`src/rtl/solver_pkg.sv`:
```
// Shared definitions for the solver sequencer and the solver it drives:
// opcodes, the idle command byte, response kinds and sequencer FSM states.
package solver_pkg;

    localparam logic [7:0] OP_RST_MODEL  = 8'd0;
    localparam logic [7:0] OP_RST_STATE  = 8'd1;
    localparam logic [7:0] OP_INS_CLAUSE = 8'd2;
    localparam logic [7:0] OP_GET_STATE  = 8'd3;
    localparam logic [7:0] OP_WALK       = 8'd4;
    localparam logic [7:0] IDLE_CMD      = 8'hFF;

    typedef enum logic [1:0] {
        RSP_STATE_BYTE = 2'd0,
        RSP_SAT        = 2'd1,
        RSP_UNSAT      = 2'd2,
        RSP_TIMEOUT    = 2'd3
    } rsp_kind_e;

    typedef enum logic [2:0] {
        S_IDLE,
        S_ISSUE,
        S_READ1,
        S_READ2,
        S_WALK,
        S_RESP
    } state_e;

endpackage

```
`src/rtl/seq_fifo.sv`:
```
// Request FIFO for the solver sequencer: 32-bit entries {op, a, b, c}.
// Pointers carry one extra wrap bit to tell full from empty. A push while
// full is ignored; a pop while empty is ignored.
module seq_fifo #(
    parameter int FIFO_DEPTH = 4
) (
    input  logic        clk,
    input  logic        rst,
    input  logic        push,
    input  logic [31:0] push_data,
    input  logic        pop,
    output logic [31:0] pop_data,
    output logic        full,
    output logic        empty
);

    localparam int AW = $clog2(FIFO_DEPTH);

    logic [31:0] mem [FIFO_DEPTH];
    logic [AW:0] wr_ptr;
    logic [AW:0] rd_ptr;
    logic        do_push;
    logic        do_pop;

    assign empty    = (wr_ptr == rd_ptr);
    assign full     = (wr_ptr[AW] != rd_ptr[AW]) && (wr_ptr[AW-1:0] == rd_ptr[AW-1:0]);
    assign do_push  = push && !full;
    assign do_pop   = pop && !empty;
    assign pop_data = mem[rd_ptr[AW-1:0]];

    // Pointer update; reset empties the FIFO.
    always_ff @(posedge clk or posedge rst) begin
        if (rst) begin
            wr_ptr <= '0;
            rd_ptr <= '0;
        end else begin
            if (do_push) wr_ptr <= wr_ptr + 1'b1;
            if (do_pop)  rd_ptr <= rd_ptr + 1'b1;
        end
    end

    // Storage write; contents need no reset since the pointers gate them.
    always_ff @(posedge clk) begin
        if (do_push) mem[wr_ptr[AW-1:0]] <= push_data;
    end

endmodule

```
`src/rtl/solver_sequencer.sv`:
```
// Solver sequencer: queues host requests and drives them onto the solver
// command/operand bus, returning STATE_BYTE / SAT / UNSAT / TIMEOUT responses.
// Optional feature: define SOLVER_SEQ_STATS_EN to add walk_cycles, a
// saturating count of cycles with sol_cmd = WALK since reset.
module solver_sequencer
    import solver_pkg::*;
#(
    parameter int FIFO_DEPTH = 4,
    parameter int WALK_MAX   = 1024
) (
    input  logic        clk,
    input  logic        rst,
    input  logic        req_valid,
    output logic        req_ready,
    input  logic [7:0]  req_op,
    input  logic [7:0]  req_a,
    input  logic [7:0]  req_b,
    input  logic [7:0]  req_c,
    output logic        rsp_valid,
    output logic [1:0]  rsp_kind,
    output logic [7:0]  rsp_data,
    output logic        busy,
    output logic [7:0]  sol_cmd,
    output logic [7:0]  sol_bus_a,
    output logic [7:0]  sol_bus_b,
    output logic [7:0]  sol_bus_c,
    input  logic        sol_sat,
    input  logic        sol_unsat,
    input  logic [7:0]  sol_exbus
`ifdef SOLVER_SEQ_STATS_EN
    ,
    output logic [31:0] walk_cycles
`endif
);

    localparam logic [15:0] WALK_LIMIT = 16'(WALK_MAX);

    state_e      state_q, state_n;
    logic [7:0]  op_q, op_n;
    logic [15:0] walk_cnt, walk_cnt_n;
    logic [7:0]  cmd_n, bus_a_n, bus_b_n, bus_c_n;
    logic        rsp_valid_n;
    rsp_kind_e   rsp_kind_q, rsp_kind_n;
    logic [7:0]  rsp_data_n;

    logic        fifo_push, fifo_pop, fifo_full, fifo_empty;
    logic [31:0] head;
    logic [7:0]  head_op;

    // Ready depends only on registered FIFO state, so a pop while full
    // frees the slot for the following cycle.
    assign req_ready = !fifo_full && !rst;
    assign fifo_push = req_valid && req_ready;
    assign head_op   = head[31:24];
    assign busy      = !fifo_empty || (state_q != S_IDLE);
    assign rsp_kind  = rsp_kind_q;

    seq_fifo #(.FIFO_DEPTH(FIFO_DEPTH)) u_fifo (
        .clk       (clk),
        .rst       (rst),
        .push      (fifo_push),
        .push_data ({req_op, req_a, req_b, req_c}),
        .pop       (fifo_pop),
        .pop_data  (head),
        .full      (fifo_full),
        .empty     (fifo_empty)
    );

    // Next-state and next registered solver/response drive.
    always_comb begin
        state_n     = state_q;
        op_n        = op_q;
        walk_cnt_n  = walk_cnt;
        cmd_n       = IDLE_CMD;
        bus_a_n     = sol_bus_a;
        bus_b_n     = sol_bus_b;
        bus_c_n     = sol_bus_c;
        rsp_valid_n = 1'b0;
        rsp_kind_n  = RSP_STATE_BYTE;
        rsp_data_n  = 8'd0;
        fifo_pop    = 1'b0;
        case (state_q)
            S_IDLE: begin
                if (!fifo_empty) begin
                    fifo_pop = 1'b1;
                    // Unknown opcodes are dropped here without touching the bus.
                    if (head_op <= OP_WALK) begin
                        op_n    = head_op;
                        cmd_n   = head_op;
                        bus_a_n = head[23:16];
                        bus_b_n = head[15:8];
                        bus_c_n = head[7:0];
                        if (head_op == OP_WALK) begin
                            state_n    = S_WALK;
                            walk_cnt_n = 16'd1;
                        end else begin
                            state_n = S_ISSUE;
                        end
                    end
                end
            end
            S_ISSUE: begin
                state_n = (op_q == OP_GET_STATE) ? S_READ1 : S_IDLE;
            end
            S_READ1: begin
                // Readback is valid one cycle after the GET_STATE command.
                state_n     = S_READ2;
                rsp_valid_n = 1'b1;
                rsp_kind_n  = RSP_STATE_BYTE;
                rsp_data_n  = sol_exbus;
            end
            S_READ2: begin
                state_n = S_IDLE;
            end
            S_WALK: begin
                if (sol_sat) begin
                    state_n     = S_RESP;
                    rsp_valid_n = 1'b1;
                    rsp_kind_n  = RSP_SAT;
                end else if (sol_unsat) begin
                    state_n     = S_RESP;
                    rsp_valid_n = 1'b1;
                    rsp_kind_n  = RSP_UNSAT;
                end else if (walk_cnt == WALK_LIMIT) begin
                    state_n     = S_RESP;
                    rsp_valid_n = 1'b1;
                    rsp_kind_n  = RSP_TIMEOUT;
                end else begin
                    walk_cnt_n = walk_cnt + 16'd1;
                    cmd_n      = OP_WALK;
                end
            end
            S_RESP: begin
                state_n = S_IDLE;
            end
            default: begin
                state_n = S_IDLE;
            end
        endcase
    end

    // State, solver drive and response registers.
    always_ff @(posedge clk or posedge rst) begin
        if (rst) begin
            state_q    <= S_IDLE;
            op_q       <= 8'd0;
            walk_cnt   <= 16'd0;
            sol_cmd    <= IDLE_CMD;
            sol_bus_a  <= 8'd0;
            sol_bus_b  <= 8'd0;
            sol_bus_c  <= 8'd0;
            rsp_valid  <= 1'b0;
            rsp_kind_q <= RSP_STATE_BYTE;
            rsp_data   <= 8'd0;
        end else begin
            state_q    <= state_n;
            op_q       <= op_n;
            walk_cnt   <= walk_cnt_n;
            sol_cmd    <= cmd_n;
            sol_bus_a  <= bus_a_n;
            sol_bus_b  <= bus_b_n;
            sol_bus_c  <= bus_c_n;
            rsp_valid  <= rsp_valid_n;
            rsp_kind_q <= rsp_kind_n;
            rsp_data   <= rsp_data_n;
        end
    end

`ifdef SOLVER_SEQ_STATS_EN
    // Saturating count of cycles spent driving WALK.
    always_ff @(posedge clk or posedge rst) begin
        if (rst) begin
            walk_cycles <= 32'd0;
        end else if ((sol_cmd == OP_WALK) && (walk_cycles != 32'hFFFF_FFFF)) begin
            walk_cycles <= walk_cycles + 32'd1;
        end
    end
`endif

endmodule

```
`config.mk`:
```
export PLATFORM = asap7
export DESIGN_NAME = solver_sequencer
export DESIGN_NICKNAME = d
export VERILOG_FILES = /design/src/rtl/solver_pkg.sv /design/src/rtl/seq_fifo.sv /design/src/rtl/solver_sequencer.sv
export SDC_FILE = /design/constraint.sdc
export NUM_CORES = 1
export LEC_CHECK = 0
export BUFFER_PORTS_ARGS = -buffer_cell BUFx4_ASAP7_75t_R
export CAP_MARGIN = 25
export CORE_AREA = 0.8 0.8 17.3 17.5
export CORNER = WC
export DETAILED_ROUTE_END_ITERATION = 6
export DIE_AREA = 0 0 18.1 18.3
export GPL_ROUTABILITY_DRIVEN = 0
export PLACE_DENSITY = 0.68
export SLEW_MARGIN = 20
export SYNTH_ARGS = -nofsm -noshare
export SYNTH_HDL_FRONTEND = slang
export SYNTH_SLANG_ARGS = --single-unit
export TNS_END_PERCENT = 5
```
`constraint.sdc`:
```
# times in ps, capacitances in fF
create_clock -name clk -period 1760 [get_ports clk]
set_input_delay 264 -clock clk [delete_from_list [all_inputs] [get_ports clk]]
set_output_delay 264 -clock clk [all_outputs]
set_load 1 [all_outputs]
```
Yosys cells after proc, flatten, opt, wreduce, memory -nomap -nowiden
Memory sizes are Yosys's and may differ from the RTL's.
Index checks and enable logic that the tools add are counted.
{"block": "totals", "elab_cells": 83, "inputBits": 45, "regBits": 76, "memories": 1, "ramBits": 128, "out_inout_bits": 45}
{"name": "u_fifo.mem", "depth": 4, "word_bits": 32, "read_ports": 1, "rd_ports_with_merged_regs": 0, "wr": 1, "line": "seq_fifo.sv:19", "text": "logic [31:0] mem [FIFO_DEPTH];"}
{"block": "op_classes", "n_eq_ne": 16, "n_reduce_logical": 15, "order_cmp": 1, "mux": 34, "bitwise": 1, "n_addsub": 3}
{"op": "two-way mux 16 bit", "n": 6}
{"op": "two-way mux 8 bit", "n": 6}
{"op": "one-hot mux 16 bit (2 select lines)", "n": 1}
{"op": "two-way mux 3 bit", "n": 6}
{"op": "adder 16 x 1 -> 16 bit (second input constant)", "n": 1}
{"op": "== test 16 x 11 -> 1 bit (second input constant)", "n": 1}
{"op": "one-hot mux 8 bit (2 select lines)", "n": 1}
{"op": "inequality test 2 bit (second input constant)", "n": 6}
{"op": "one-hot mux 3 bit (4 select lines)", "n": 1}
{"op": "two-way mux 2 bit", "n": 5}
{"op": "== test 8 x 2 -> 1 bit (second input constant)", "n": 1}
{"op": "== test 8 x 3 -> 1 bit (second input constant)", "n": 1}
{"op": "less-or-equal comparator 8 x 3 -> 1 bit (second input constant)", "n": 1}
{"op": "two-way mux 1 bit", "n": 7}
{"op": "AND reduction 7 bit", "n": 1}
{"op": "adder 3 x 1 -> 3 bit (second input constant)", "n": 2}
{"op": "AND reduction 3 bit", "n": 2}
{"op": "logical AND 1 bit", "n": 5}
{"op": "inequality test 4 bit (second input constant)", "n": 1}
{"op": "== test 3 x 1 -> 1 bit (second input constant)", "n": 1}
{"op": "== test 3 x 2 -> 1 bit (second input constant)", "n": 1}
{"op": "== test 3 bit", "n": 1}
{"op": "== test 3 bit (second input constant)", "n": 1}
{"op": "logical NOT 1 bit", "n": 3}
{"op": "8 further kinds", "n": 8}

Depth between registers and ports, before layout
Gate-level depths: netlist (run 1).
{"block": "depth", "depth_word": 8, "ltp_mapped": 10, "depth_no_buf": 6}

Modules after synthesis
From an unflattened synthesis (run 1), not the netlist that was laid out.
{"block": "unflattened", "hier_cells": 1062, "hier_area_um2": 138.146}
{"mod": "seq_fifo", "instances": 1, "cells_each": 740, "seq_area_each_um2": 39.599, "area_per_inst_um2": 92.116}
{"mod": "solver_sequencer", "instances": 1, "cells_each": 322, "seq_area_each_um2": 25.019, "area_per_inst_um2": 46.029}

Least setup slack after synthesis (run 1)
No wires, ideal clock.
{"block": "synth_path", "kind": "input -> register", "startpoint": "input port rst", "endpoint": "memory u_fifo.mem[0][0]", "path_stages": 8, "required_ps": 1750.8, "n_path_buf": 2, "t_arrival_ps": 1018.1, "setup_time_ps": 9.2, "slack_ps": 732.7, "cell_sequence": "INVx1 -> OA31x2 -> AND3x1 -> AND2x2 -> BUFx2 -> BUFx2 -> NOR2x1 -> AO21x1"}
{"block": "synth_between", "elab_chain_cells": 6}
{"element": "start, declared", "line": "solver_sequencer.sv:12", "text": "input logic rst,"}
{"element": "logical NOT 1 bit (no source line)"}
{"element": "logical AND 1 bit", "line": "solver_sequencer.sv:52", "text": "assign req_ready = !fifo_full && !rst;"}
{"element": "net req_ready", "line": "solver_sequencer.sv:14", "text": "output logic req_ready,"}
{"element": "logical AND 1 bit", "line": "solver_sequencer.sv:53", "text": "assign fifo_push = req_valid && req_ready;"}
{"element": "logical AND 1 bit", "line": "seq_fifo.sv:27", "text": "assign do_push = push && !full;"}
{"element": "two-way mux 1 bit", "line": "seq_fifo.sv:44", "text": "if (do_push) mem[wr_ptr[AW-1:0]] <= push_data;"}
{"element": "two-way mux 1 bit (implied by the code)", "line": "seq_fifo.sv:44"}
{"element": "end, declared", "line": "seq_fifo.sv:19"}
The timed path passes the listed nets, and every way through them passes these cells.

Final worst setup path (run 1)
{"block": "layout_path", "startpoint": "register u_fifo.rd_ptr[0]", "endpoint": "register sol_bus_a[6]"}
{"block": "layout_between", "elab_chain_cells": 3, "elab_cells_between_ends": 5, "cone_classes": "order compare: 1; eq/ne: 1; bitwise: 1; reduce/logical: 1; memory: 1"}
{"element": "start, declared", "line": "seq_fifo.sv:21", "text": "logic [AW:0] rd_ptr;"}
{"element": "start signal, assigned", "line": "seq_fifo.sv:38", "text": "if (do_pop) rd_ptr <= rd_ptr + 1'b1;"}
{"element": "memory read (4 x 32 bit) / == test 3 bit (equally long branches)"}
{"element": "less-or-equal comparator 8 x 3 -> 1 bit / NOT 1 bit (equally long branches)"}
{"element": "AND reduction 3 bit (no source line)"}
{"element": "end signal, assigned", "line": "solver_sequencer.sv:160", "text": "sol_bus_a <= bus_a_n;"}
{"element": "end, declared", "line": "solver_sequencer.sv:24", "text": "output logic [7:0] sol_bus_a,"}
Parallel ways exist; a longest one is shown, timed or not.
A chain may end at the register's enable or synchronous reset.

==> results of run 1 <==
[worst max-delay path: cells and delay by family, from the launching register on]
family | cells | cell delay (ps)
simple gates | 3 | 176
flops | 1 | 150
compound gates | 2 | 141
buf+inv | 4 | 410
[per-layer routing]
metal	routed length [um]	track usage [%]
M7	0	0
M6	0	0
M5	49	2.13
M4	182	2.15
M3	1180	17.9
M2	1040	22.4
[power by group]
| group | internal (uW) | switching, uW | total [uW] | leakage [uW] |
|---|---|---|---|---|
| Sequential | 193 | 37.6 | 231 | 0.560 |
| Combinational | 129 | 112 | 242 | 0.932 |
| Clock | 39.3 | 46.1 | 85.5 | 0.109 |
| Total | 361 | 196 | 559 | 1.60 |
[cell type report]
cell class,count,area [um2],area share [%]
Clock buffer,18,3.57,2.32
Clock inverter,14,4.45,2.88
Timing Repair Buffer,110,11.3,7.32
Inverter,129,5.69,3.69
Multi-Input combinational cell,592,57.8,37.5
Tap cell,122,3.56,2.31
Tie cell,72,3.15,2.04
Sequential cell,200,64.6,41.9
[kinds of logic (layout without fill, tap and decap cells)]
logic type	Yosys count	count (layout)	share of synthesized area (%)
other	1	72	0.0327
and+or+nand+nor	321	321	22.4
xor gates and xnor gates	8	8	0.959
AOI/OAI and AO/OA	263	263	19.9
buffers and inverters	206	271	8.50
DFF	200	200	48.3
[metrics by stage]
step / total power, uW / utilization (%) / area (um2) / instances / hold WS (ps)
global route: 580 / 56.8 / 154 / 1257 / 88.9
detailed placement: 475 / 53.7 / 146 / 1223 / 85.9
global placement: 471 / 53.5 / 145 / 1219 / 85.3
floorplan: 438 / - / 137 / 1070 / 81.2
finish: 559 / 56.8 / 154 / 1257 / 86.1
CTS: 559 / 56.7 / 154 / 1255 / 86.6
[registers in the layout, summed over array words and instances, names as in the netlist]
name           flops
rsp_kind           2
op_q               8
sol_bus_b          8
u_fifo.mem       128
sol_cmd            4
rsp_data           8
sol_bus_c          8
sol_bus_a          8
u_fifo.rd_ptr      3
rsp_valid          1
walk_cnt          16
state_q            3
u_fifo.wr_ptr      3
[how the worst max path moves through the flow]
stage | start | endpoint | slack, ps | cells after the start
2_1_floorplan | rst | u_fifo.mem[0][0]$_DFFE_PP_ | 733 | 8
3_3_place_gp | rst | u_fifo.mem[0][28]$_DFFE_PP_ | 784 | 9
3_5_place_dp | rst | u_fifo.mem[0][25]$_DFFE_PP_ | 773 | 9
4_1_cts | u_fifo.rd_ptr[0]$_DFFE_PP0P_ | sol_bus_a[6]$_DFFE_PP0P_ | 833 | 9
5_1_grt | u_fifo.rd_ptr[0]$_DFFE_PP0P_ | sol_bus_a[5]$_DFFE_PP0P_ | 795 | 9
6_report | u_fifo.rd_ptr[0]$_DFFE_PP0P_ | sol_bus_a[6]$_DFFE_PP0P_ | 830 | 9
[synthesized netlist by cell type (4+ instances only)]
library cell | count | area, um2
OA21x2_ASAP7_75t_R | 34 | 3.47
NAND2x1_ASAP7_75t_R | 65 | 5.69
DFFHQNx1_ASAP7_75t_R | 128 | 37.3
AO21x1_ASAP7_75t_R | 130 | 11.4
OA211x2_ASAP7_75t_R | 72 | 8.40
DFFASRHQNx1_ASAP7_75t_R | 72 | 27.3
OR5x1_ASAP7_75t_R | 29 | 3.38
AND3x1_ASAP7_75t_R | 36 | 3.15
OR4x1_ASAP7_75t_R | 14 | 1.43
INVx1_ASAP7_75t_R | 128 | 5.60
OR2x2_ASAP7_75t_R | 8 | 0.700
BUFx2_ASAP7_75t_R | 74 | 5.39
OR3x1_ASAP7_75t_R | 20 | 1.75
OR5x2_ASAP7_75t_R | 4 | 0.525
XNOR2x2_ASAP7_75t_R | 4 | 0.642
NOR2x1_ASAP7_75t_R | 110 | 9.62
AND2x2_ASAP7_75t_R | 20 | 1.75
XOR2x2_ASAP7_75t_R | 4 | 0.642
OAI21x1_ASAP7_75t_R | 17 | 1.98
==> results list, run 1 <==
- Clock tree synthesis selected as its root buffer the cell BUFx4_ASAP7_75t_R.
- Via count of the first global-routing pass: 8,086
* Source of the worst register-to-register timing path: u_fifo.rd_ptr[0]$_DFFE_PP0P_
* Number of different library cells in the post-synthesis netlist: 36
- Wire length of the first global-routing pass: 3960 um
- Along the worst path, the maximum fanout reaches 32.
* Clock input transition at the sequential cells of the worst setup and hold paths: 29 ps
* Number of port buffers: 89
- For this run, the detailed router's first-pass iteration total came to 6.
- Max-slew violations: 0
- In the routed design, unresolved DRC markers number 0.
- Global routing consumed, over all layers together, 9.08% of the routing resources.
* Crit path DAT: 1025 ps
* Path type of the worst setup path: reg2reg
- The number of gates resized after CTS was 0.
* End point of the most critical hold path: op_q[3]$_DFFE_PP0P_
- Measured along the x axis, the die boundary spans 18.1 um.
* Iteration-0 DRC Markers: 176
- STA classifies the critical path startpoint as a flop.
- Total negative slack: 0 ps
- At the pin with the least slew margin, the transition time is 235 ps.
- Dividing the detail-routed via count by the number of cells gives 7.00.
- Entering global routing, the biggest net connects 77 pins.
- Of all flip-flops after synthesis, the portion carrying an async set or reset was 36.0%.
* Number of violations of the max-capacitance limit: 0
* Core Rows: 61
- Pre-CTS worst setup slack: 773 ps
* Library cell contributing the largest single delay on the critical path: DFFASRHQNx1_ASAP7_75t_R
- In the synthesized netlist the dominant register cell turns out to be DFFHQNx1_ASAP7_75t_R.
* Result of the run: finished clean
- The most numerous cell type found on the critical path is BUFx2_ASAP7_75t_R.
* Cell Pwr Density: 3620 mW/mm2
* Residual antenna-violating net count after detailed routing: 0
- For this run, the top clock speed supported by timing is 1080 MHz.
- Number of clock buffers inserted by TritonCTS: 17
- Post-Syn Area: 134 um2
* Fraction of layout cells with a size suffix above 1: 26.0%
- Commonest non-fill, non-tap cells in the layout: AO21x1_ASAP7_75t_R (130), DFFHQNx1_ASAP7_75t_R (128), INVx1_ASAP7_75t_R (127)
- Setup fix buffers added after clock tree synthesis: 0
- H-Tree Level Count: 4
- Post-Synthesis Mean Instance Area: 0.134 um2
- Number of antenna cells inserted: 0
* Effective utilization at floorplan: 49.3%
* Max incr delay on CP: 150 ps
- Relative to the synthesized area, the layout overhead comes to 15.2%.
- Worst hold path stage count: 1
- Number of sinks on the clock net: 200
- After detailed routing, the average wire length per cell comes to 1.95 um.
- Total Nets Final: 1,167
- Peak ir drop on the vdd network: 0.00148 V
- Ordered cell list for the critical path: BUFx2 -> INVx2 -> AO32x1 -> NOR2x1 -> OR4x1 -> BUFx2 -> NOR3x1 -> BUFx2 -> OA21x2
- Startpoint of the lowest-slack hold path: op_q[3]$_DFFE_PP0P_
- The clock passes through at most 2 buffers.
- Register bit count reported by yosys: 200
- Number of warning messages in the yosys log: 1
* Final Hold Vio Count: 0
* Number of setup violations in the final report: 0
- Buffers inserted to repair hold after CTS numbered 0.
- The min-delay analysis places its worst path in the category reg2reg.
- Seq/Total Area, Yosys: 48.3%
- WP data required: 1856 ps
* Most common cell after layout, fill and taps aside: AO21x1_ASAP7_75t_R
* Layout filler cell count: 1,390
- The floorplan step defined a die boundary enclosing 331 um2.
* Final clock skew: 11.2 ps
- 90 I/O pins were placed.
- Counting I/O delays and the setup requirement, the final critical path takes 930 ps.
- CP endpoint kind: flop
- Core region area: 271 um2
- HPWL reported at the end of detailed placement: 1620 um
- Leak Pwr: 1.60 uW
* TritonCTS clock tree: done
* Setup slack of the most critical reg-to-reg path: 830 ps
- Setup repair after global routing left no endpoint under its margin.
- Measured in cells, the most critical reg-to-reg path has a length of 9.
- The routed design has 2460 um of wire.
- Detailed routing inserted a total of 8,797 vias.
- After layout, the worst path uses 52.8% of the clock period.
- Slew headroom: 26.5%
- The die is 18.3 um tall.
- The total overflow left after global routing is 0.
- Fin worst setup slack: 830 ps
- Worst skew pair latency: 131 ps
- Gate Count Post-Synth: 999
- In this run the critical register-to-register path is captured at sol_bus_a[6]$_DFFE_PP0P_.
No activity file was read; power rests on OpenSTA's default activity.
==> run 2: changes to the inputs <==
--- a/config.mk
+++ b/config.mk
@@ -12,7 +12,7 @@
 export DETAILED_ROUTE_END_ITERATION = 6
 export DIE_AREA = 0 0 18.1 18.3
 export GPL_ROUTABILITY_DRIVEN = 0
-export PLACE_DENSITY = 0.68
+export PLACE_DENSITY = 0.71
 export SLEW_MARGIN = 20
 export SYNTH_ARGS = -nofsm -noshare
 export SYNTH_HDL_FRONTEND = slang
==> constraint.sdc (replaced) <==
# times in ps, capacitances in fF
create_clock -name clk -period 750 [get_ports clk]
set_input_delay 112.5 -clock clk [delete_from_list [all_inputs] [get_ports clk]]
set_output_delay 112.5 -clock clk [all_outputs]
set_load 1 [all_outputs]
==> results list, run 2 (same netlist as run 1, synthesis figures left out) <==
* Crit path DAT: 728 ps (-297 ps)
- Number of iterations in the first detailed-routing pass: 4 (-2)
- Via count of the first global-routing pass: 7,990 (-1.2%)
- M2 is the most crowded layer.
- The total placed instance area was 146 um2 (-0.16%).
- Most repeated library cell on the critical path: OR5x1_ASAP7_75t_R
- Final worst path period share: 85.1% (+32 points)
* H-Tree Level Count: 4 (unchanged)
- Hold WC Path Type: in2async
- Number of port buffers: 89 (unchanged)
- The final period demand of the worst path was 638 ps (-292 ps).
- The measured slew at the worst slew-check pin is 228 ps (-7.14 ps).
* Commonest non-fill, non-tap cells in the layout: AO21x1_ASAP7_75t_R (130), DFFHQNx1_ASAP7_75t_R (128), INVx1_ASAP7_75t_R (126)
* Sum of M4 wire segment lengths after detailed routing: 239 um (+31%)
* Iteration-0 DRC Markers: 266 (+51%)
* Unrepaired setup endpoints after global routing: no
- The effective utilization at floorplan was 49.3% (unchanged).
- The critical path goes through OR5x2 -> OR5x1 -> OR5x1 -> OR5x1 -> OA211x2 -> OAI21x1.
- Most common cell after layout, fill and taps aside: AO21x1_ASAP7_75t_R
- The overall via count from detail_route was 9,003 (+2.3%).
- Total wire length after detailed routing: 2470 um (+0.69%)
* Final clock skew: 9.90 ps (-1.32 ps)
- The number of maximum-capacitance violations is 0 (unchanged).
- The I/O pin count is 90 (unchanged).
* Wire length of the first global-routing pass: 3920 um (-1.0%)
- The antenna diode count is 0 (unchanged).
* Total Power Consumption: 1320 uW (+140%)
* Cell Pwr Density: 8710 mW/mm2 (+140%)
- The number of buffers on the longest clock path was 2 (unchanged).
* Total Nets Final: 1,165 (-0.17%)
- The number of gates given a new drive strength after cts was 0 (unchanged).
- Width of the die: 18.1 um (unchanged)
- The worst setup path is captured at a flop.
* Max-slew violations: 0 (unchanged)
- Leak Pwr: 1.59 uW (-0.54%)
- The sum of overflow across all layers after global routing came to 0 (unchanged).
* TritonCTS clock tree: done
- Category of the worst setup path launch point: flop
- Final Instance Area: 152 um2 (-1.4%)
- Final Hold Vio Count: 0 (unchanged)
* Number of setup violations in the final report: 0 (unchanged)
- Count of hold-fix buffers inserted at cts: 0 (unchanged)
- The clock buffer count from CTS is 17 (unchanged).
* Global routing usage on M3: 17.4% (-0.58 points)
* Startpoint of the worst setup timing path: walk_cnt[1]$_DFFE_PP0P_
* Routed length on M3: 1180 um (-0.34%)
- Worst path top cell family by delay: simple AND/OR/NAND/NOR gates
- Slew headroom: 28.7% (+2.2 points)
- The post-detailed-route via-to-cell ratio is 7.17 (+2.5%).
- Overall die area: 331 um2 (unchanged)
* M2 wire length: 1010 um (-3.4%)
- The required time of the critical path is 840 ps (-1015 ps).
- The clock insertion delay at the later pin of the skew report is 128 ps (-2 ps).
- The delay contributed by the slowest stage of the critical path is 134 ps (-16 ps).
- Worst-path maximum fanout: 9 (-72%)
- The slowest stage of the critical path is the DFFASRHQNx1_ASAP7_75t_R cell.
* Maximum number of pins on one net before global-route repair: 83 (+7.8%)
* Flip-flop count of the largest register after layout: 128 (unchanged)
- Total negative slack: 0 ps (unchanged)
- The run finished with clean final reports.
* Total routing resource utilization after global routing: 9.00% (-0.083 points)
- The M2 routing resource usage after global routing came to 22.8% (+0.39 points).
- The number of cells in the finished layout apart from fillers is 1,255 (-0.16%).
* Core region area: 271 um2 (unchanged)
- Core Rows: 61 (unchanged)
- Layout overhead on the synthesized area: 13.6%
- Number of sinks on the clock net: 200 (unchanged)
* Source of the worst register-to-register timing path: walk_cnt[1]$_DFFE_PP0P_
* Peak ir drop on the vdd network: 0.00383 V (+160%)
- Global routing M4 resource utilization: 2.03% (-0.12 points)
* Root Driver: BUFx4_ASAP7_75t_R
* Vertical die dimension: 18.3 um (unchanged)
* Placed Cells: 1,223 (unchanged)
- The post-route antenna net violation count came to 0 (unchanged).
- The share of post-route cells with drive strength above 1 is 25.9% (-0.042 points).
* Setup fix buffers added after clock tree synthesis: 0 (unchanged)
* Path type of the worst setup path: reg2reg
- Peak Freq: 1570 MHz (+46%)
- The mean routed wirelength per cell was 1.97 um (+0.85%).
* Clock input transition at the sequential cells of the worst setup and hold paths: 30 ps (about the same)
* DRC violation count after routing: 0 (unchanged)
- HPWL reported at the end of detailed placement: 1580 um (-2.5%)
- Number of buffers and inverters on the critical path: 0 (-4)
==> run 2: cell count changes in the layout (fill, tap and decap cells not counted), sizes merged <==
cell     previous run  this run
BUF               128       132
INV               130       135
CKINVDC            13         2
==> run 2: metal layers <==
layer  vias up  part of all wire, %
M7           -                    0
M6           0                    0
M5           0                  1.9
M4          60                  9.7
M3         501                   48
M2        4915                   41
M1        3527                    -
==> run 2: layout make-up <==
class                      instances  area, um2
fill                            1427        119
sequential                       200       64.6
multi-input combinational        592       57.8
timing repair buffer             108       10.7
inverter                         129       5.70
clock buffer                      24       5.28
tap                              122       3.56
tie                               72       3.15
clock inverter                     8       1.24
==> run 2: through the flow <==
| stage | hold slack (ps) | utilization [%] | setup WS, ps |
|---|---|---|---|
| final | 13.3 | 56.1 | 112 |
| after global routing | 10.2 | 56.1 | 99.4 |
| after CTS | 14.0 | 56.1 | 114 |
| after detailed placement | 85.6 | 53.7 | 119 |
| after global placement | 85.6 | 53.7 | 127 |
| after floorplan | 81.2 | - | 91.0 |
==> run 2: power breakdown <==
group / switching (uW) / internal [uW] / leakage, uW
clock: 93.3 / 122 / 0.124
combinational: 269 / 298 / 0.908
sequential: 87.5 / 453 / 0.560
==> run 2: worst paths after layout <==
check,to,slack (ps),depth (start not counted)
max in group asynchronous,sol_cmd[1]$_DFF_PP1_,524,3
min in group clk,rsp_kind[1]$_DFF_PP0_,21,3
max reg2reg,walk_cnt[15]$_DFFE_PP0P_,112,6
min,sol_bus_c[6]$_DFFE_PP0P_,13,2
max,walk_cnt[15]$_DFFE_PP0P_,112,6
min reg2reg,op_q[3]$_DFFE_PP0P_,87,1
==> run 3: changes to the inputs <==
--- a/config.mk
+++ b/config.mk
@@ -7,12 +7,11 @@
 export LEC_CHECK = 0
 export BUFFER_PORTS_ARGS = -buffer_cell BUFx4_ASAP7_75t_R
 export CAP_MARGIN = 25
-export CORE_AREA = 0.8 0.8 17.3 17.5
+export CORE_AREA = 0.8 0.8 20.2 24.3
 export CORNER = WC
 export DETAILED_ROUTE_END_ITERATION = 6
-export DIE_AREA = 0 0 18.1 18.3
-export GPL_ROUTABILITY_DRIVEN = 0
-export PLACE_DENSITY = 0.71
+export DIE_AREA = 0 0 21 25.1
+export PLACE_DENSITY = 0.47
 export SLEW_MARGIN = 20
 export SYNTH_ARGS = -nofsm -noshare
 export SYNTH_HDL_FRONTEND = slang
==> results list, run 3 (same netlist as run 1, synthesis figures left out) <==
* Most common cell after layout, fill and taps aside: AO21x1_ASAP7_75t_R
- The buffers inserted during post-CTS setup optimization came to 0 (unchanged).
- The endpoint identified for the worst register-to-register timing path is sol_cmd[1]$_DFF_PP1_.
- The worst hold path belongs to the class in2async.
- Placed cell areas: 148 um2 (+1.7%)
- Root Driver: BUFx8_ASAP7_75t_R
- Path type of the worst setup path: reg2reg
- The setup violation total in the final timing report came to 0 (unchanged).
- Total Nets Final: 1,175 (+0.86%)
* Commonest non-fill, non-tap cells in the layout: AO21x1_ASAP7_75t_R (130), DFFHQNx1_ASAP7_75t_R (128), INVx1_ASAP7_75t_R (126)
- Count of hold-fix buffers inserted at cts: 0 (unchanged)
- The mean routed wirelength per cell is 2.23 um (+13%).
- The final routed DRC violation total came to 0 (unchanged).
- Net switching component of the power: 468 uW (+4.0%)
- Register area: 64.6 um2 (unchanged)
* Portion of total power attributed to combinational logic: 41.9% (-1.0 points)
* Total wire length after detailed routing: 2940 um (+19%)
* Layout filler cell count: 2,207 (+55%)
- The number of hold-slack violations in the final timing report came to 0 (unchanged).
- Residual antenna-violating net count after detailed routing: 0 (unchanged)
- The final cell area excluding filler cells was 156 um2 (+2.4%).
- The clock sink total is 200 (unchanged).
* Vias per inst: 6.77 (-5.6%)
* Via count of the first global-routing pass: 8,154 (+2.1%)
* Final clock skew: 9.74 ps (-0.168 ps)
* Slew headroom: 27.0% (-1.7 points)
- CP endpoint kind: flop
- The combined area of the multi-input logic cells was 57.8 um2 (unchanged).
- Total negative slack: 0 ps (unchanged)
* Startpoint of the worst setup timing path: u_fifo.rd_ptr[1]$_DFFE_PP0P_
- Number of cells traversed by the worst register-to-register path: 8 (+2)
- Finished Core Util: 34.2% (-22 points)
- Library cell contributing the largest single delay on the critical path: DFFASRHQNx1_ASAP7_75t_R
- Peak Freq: 1500 MHz (-4.0%)
- Width of the die: 21 um (+16%)
* # IOs: 90 (unchanged)
- The total number of H-tree levels was 4 (unchanged).
- The overall routing resource usage came to 6.86% (-2.1 points).
- STA classifies the critical path startpoint as a flop.
- The flip-flop count of the largest register after layout came to 128 (unchanged).
* Transition time at the pin with the least slew margin: 234 ps (+5.33 ps)
- The share of post-route cells with drive strength above 1 was 26.6% (+0.65 points).
- The congestion estimate from routability-driven global placement came to 0.528.
* Vertical die dimension: 25.1 um (+37%)
* Number of clock buffers inserted by TritonCTS: 17 (unchanged)
* Core region area: 455 um2 (+68%)
* HPWL reported at the end of detailed placement: 1950 um (+24%)
- The power density over the cells was 8850 mW/mm2 (+1.7%).
- Post-route minimum period: 665 ps (+26.8 ps)
- Crit path DAT: 765 ps (+37 ps)
* Number of violations of the max-capacitance limit: 0 (unchanged)
- Buffer levels on the longest clock path: 2 (unchanged)
- Worst skew pair latency: 116 ps (-12 ps)
* Clock input transition at the sequential cells of the worst setup and hold paths: 22 ps (-8 ps)
- The number of core rows is 87 (+43%).
- The antenna diode count was 0 (unchanged).
- Sum of overflow across all layers after global routing: 0 (unchanged)
- Switching share of total power: 33.9% (-0.065 points)
* Max-slew violations: 0 (unchanged)
- TritonCTS clock tree: done
* Number of port buffers: 89 (unchanged)
- The delay contributed by the slowest stage of the critical path is 145 ps (+11 ps).
- The sequential cell fraction of total power was 39.3% (-1.5 points).
- The clock share of power came to 18.8% (+2.5 points).
- Setup repair after global routing left no endpoint under its margin.
- Total internal power: 910 uW (+4.3%)
* Ordered cell list for the critical path: BUFx5 -> NAND2x1 -> OA211x2 -> OR4x1 -> AND2x2 -> BUFx2 -> OR3x1 -> AO32x1
* Worst-path maximum fanout: 45 (+36)
* Cells resized by post-CTS repair: 0 (unchanged)
* Maximum number of pins on one net before global-route repair: 46 (-45%)
- Layout overhead on the synthesized area: 16.4%
- The number of optimization iterations in the first detailed-route pass was 4 (unchanged).
* Overall die area: 527 um2 (+59%)
* Wire length of the first global-routing pass: 4490 um (+15%)
* Result of the run: finished clean
- Peak ir drop on the vdd network: 0.00265 V (-31%)
- WP data required: 850 ps (+10 ps)
* Total via count in the routed design: 8,918 (-0.94%)
- Final worst path period share: 88.6% (+3.6 points)
- Iteration-0 DRC Markers: 170 (-36%)
- The effective utilization at floorplan is 29.4% (-20 points).
* Setup slack of the most critical reg-to-reg path: 85 ps (-27 ps)
- The worst register-to-register path begins at u_fifo.rd_ptr[1]$_DFFE_PP0P_.
- Leak Pwr: 1.66 uW (+4.1%)
## run 3: cell type report
cell class | instances | share of cell area [%]
sequential | 200 | 41.5
multi-input combinational | 592 | 37.1
timing repair buffer | 118 | 7.47
clock buffer | 22 | 4.25
inverter | 129 | 3.66
tap | 174 | 3.26
tie | 72 | 2.02
clock inverter | 10 | 0.739
## run 3: power by group through the flow
stage | registers [uW] | clock network (uW) | logic, uW
after floorplan | 532 | 0 | 494
after global placement | 550 | 0 | 579
after detailed placement | 549 | 0 | 580
after CTS | 543 | 263 | 583
after global routing | 551 | 270 | 613
final | 542 | 259 | 578
## run 3: metal layers
layer | track usage, % | wire, um | vias up
M7 | 0 | 0 | -
M6 | 0 | 0 | 0
M5 | 2.06 | 69 | 0
M4 | 1.86 | 174 | 51
M3 | 13.6 | 1430 | 290
M2 | 16.0 | 1270 | 5030
M1 | - | - | 3547
## run 3: worst max-delay path by stage
stage	endpoint	slack [ps]	cells after the start
final	sol_cmd[1]$_DFF_PP1_	85	8
after global routing	sol_cmd[0]$_DFF_PP1_	63	8
after CTS	sol_cmd[0]$_DFF_PP1_	86	8
after detailed placement	sol_cmd[0]$_DFF_PP1_	95	8
after global placement	sol_cmd[0]$_DFF_PP1_	99	8
after floorplan	u_fifo.mem[0][0]$_DFFE_PP_	91	8
## run 3: stage by stage
| step | cells | hold WS [ps] | power, uW | setup WS (ps) |
|---|---|---|---|---|
| floorplan | 1070 | 81.2 | 1030 | 91.0 |
| global placement | 1285 | 86.4 | 1130 | 99.4 |
| detailed placement | 1285 | 86.6 | 1130 | 94.9 |
| CTS | 1317 | 25.8 | 1390 | 86.4 |
| global route | 1317 | 25.5 | 1430 | 62.9 |
| finish | 1317 | 27.3 | 1380 | 85.3 |
## run 3: critical path, delay by kind of cell, from the launching register on
kind                   cells  cell delay (ps)
and+or+nand+nor            4              196
DFF                        1              145
AOI/OAI and AO/OA          2              108
buffers and inverters      2              191
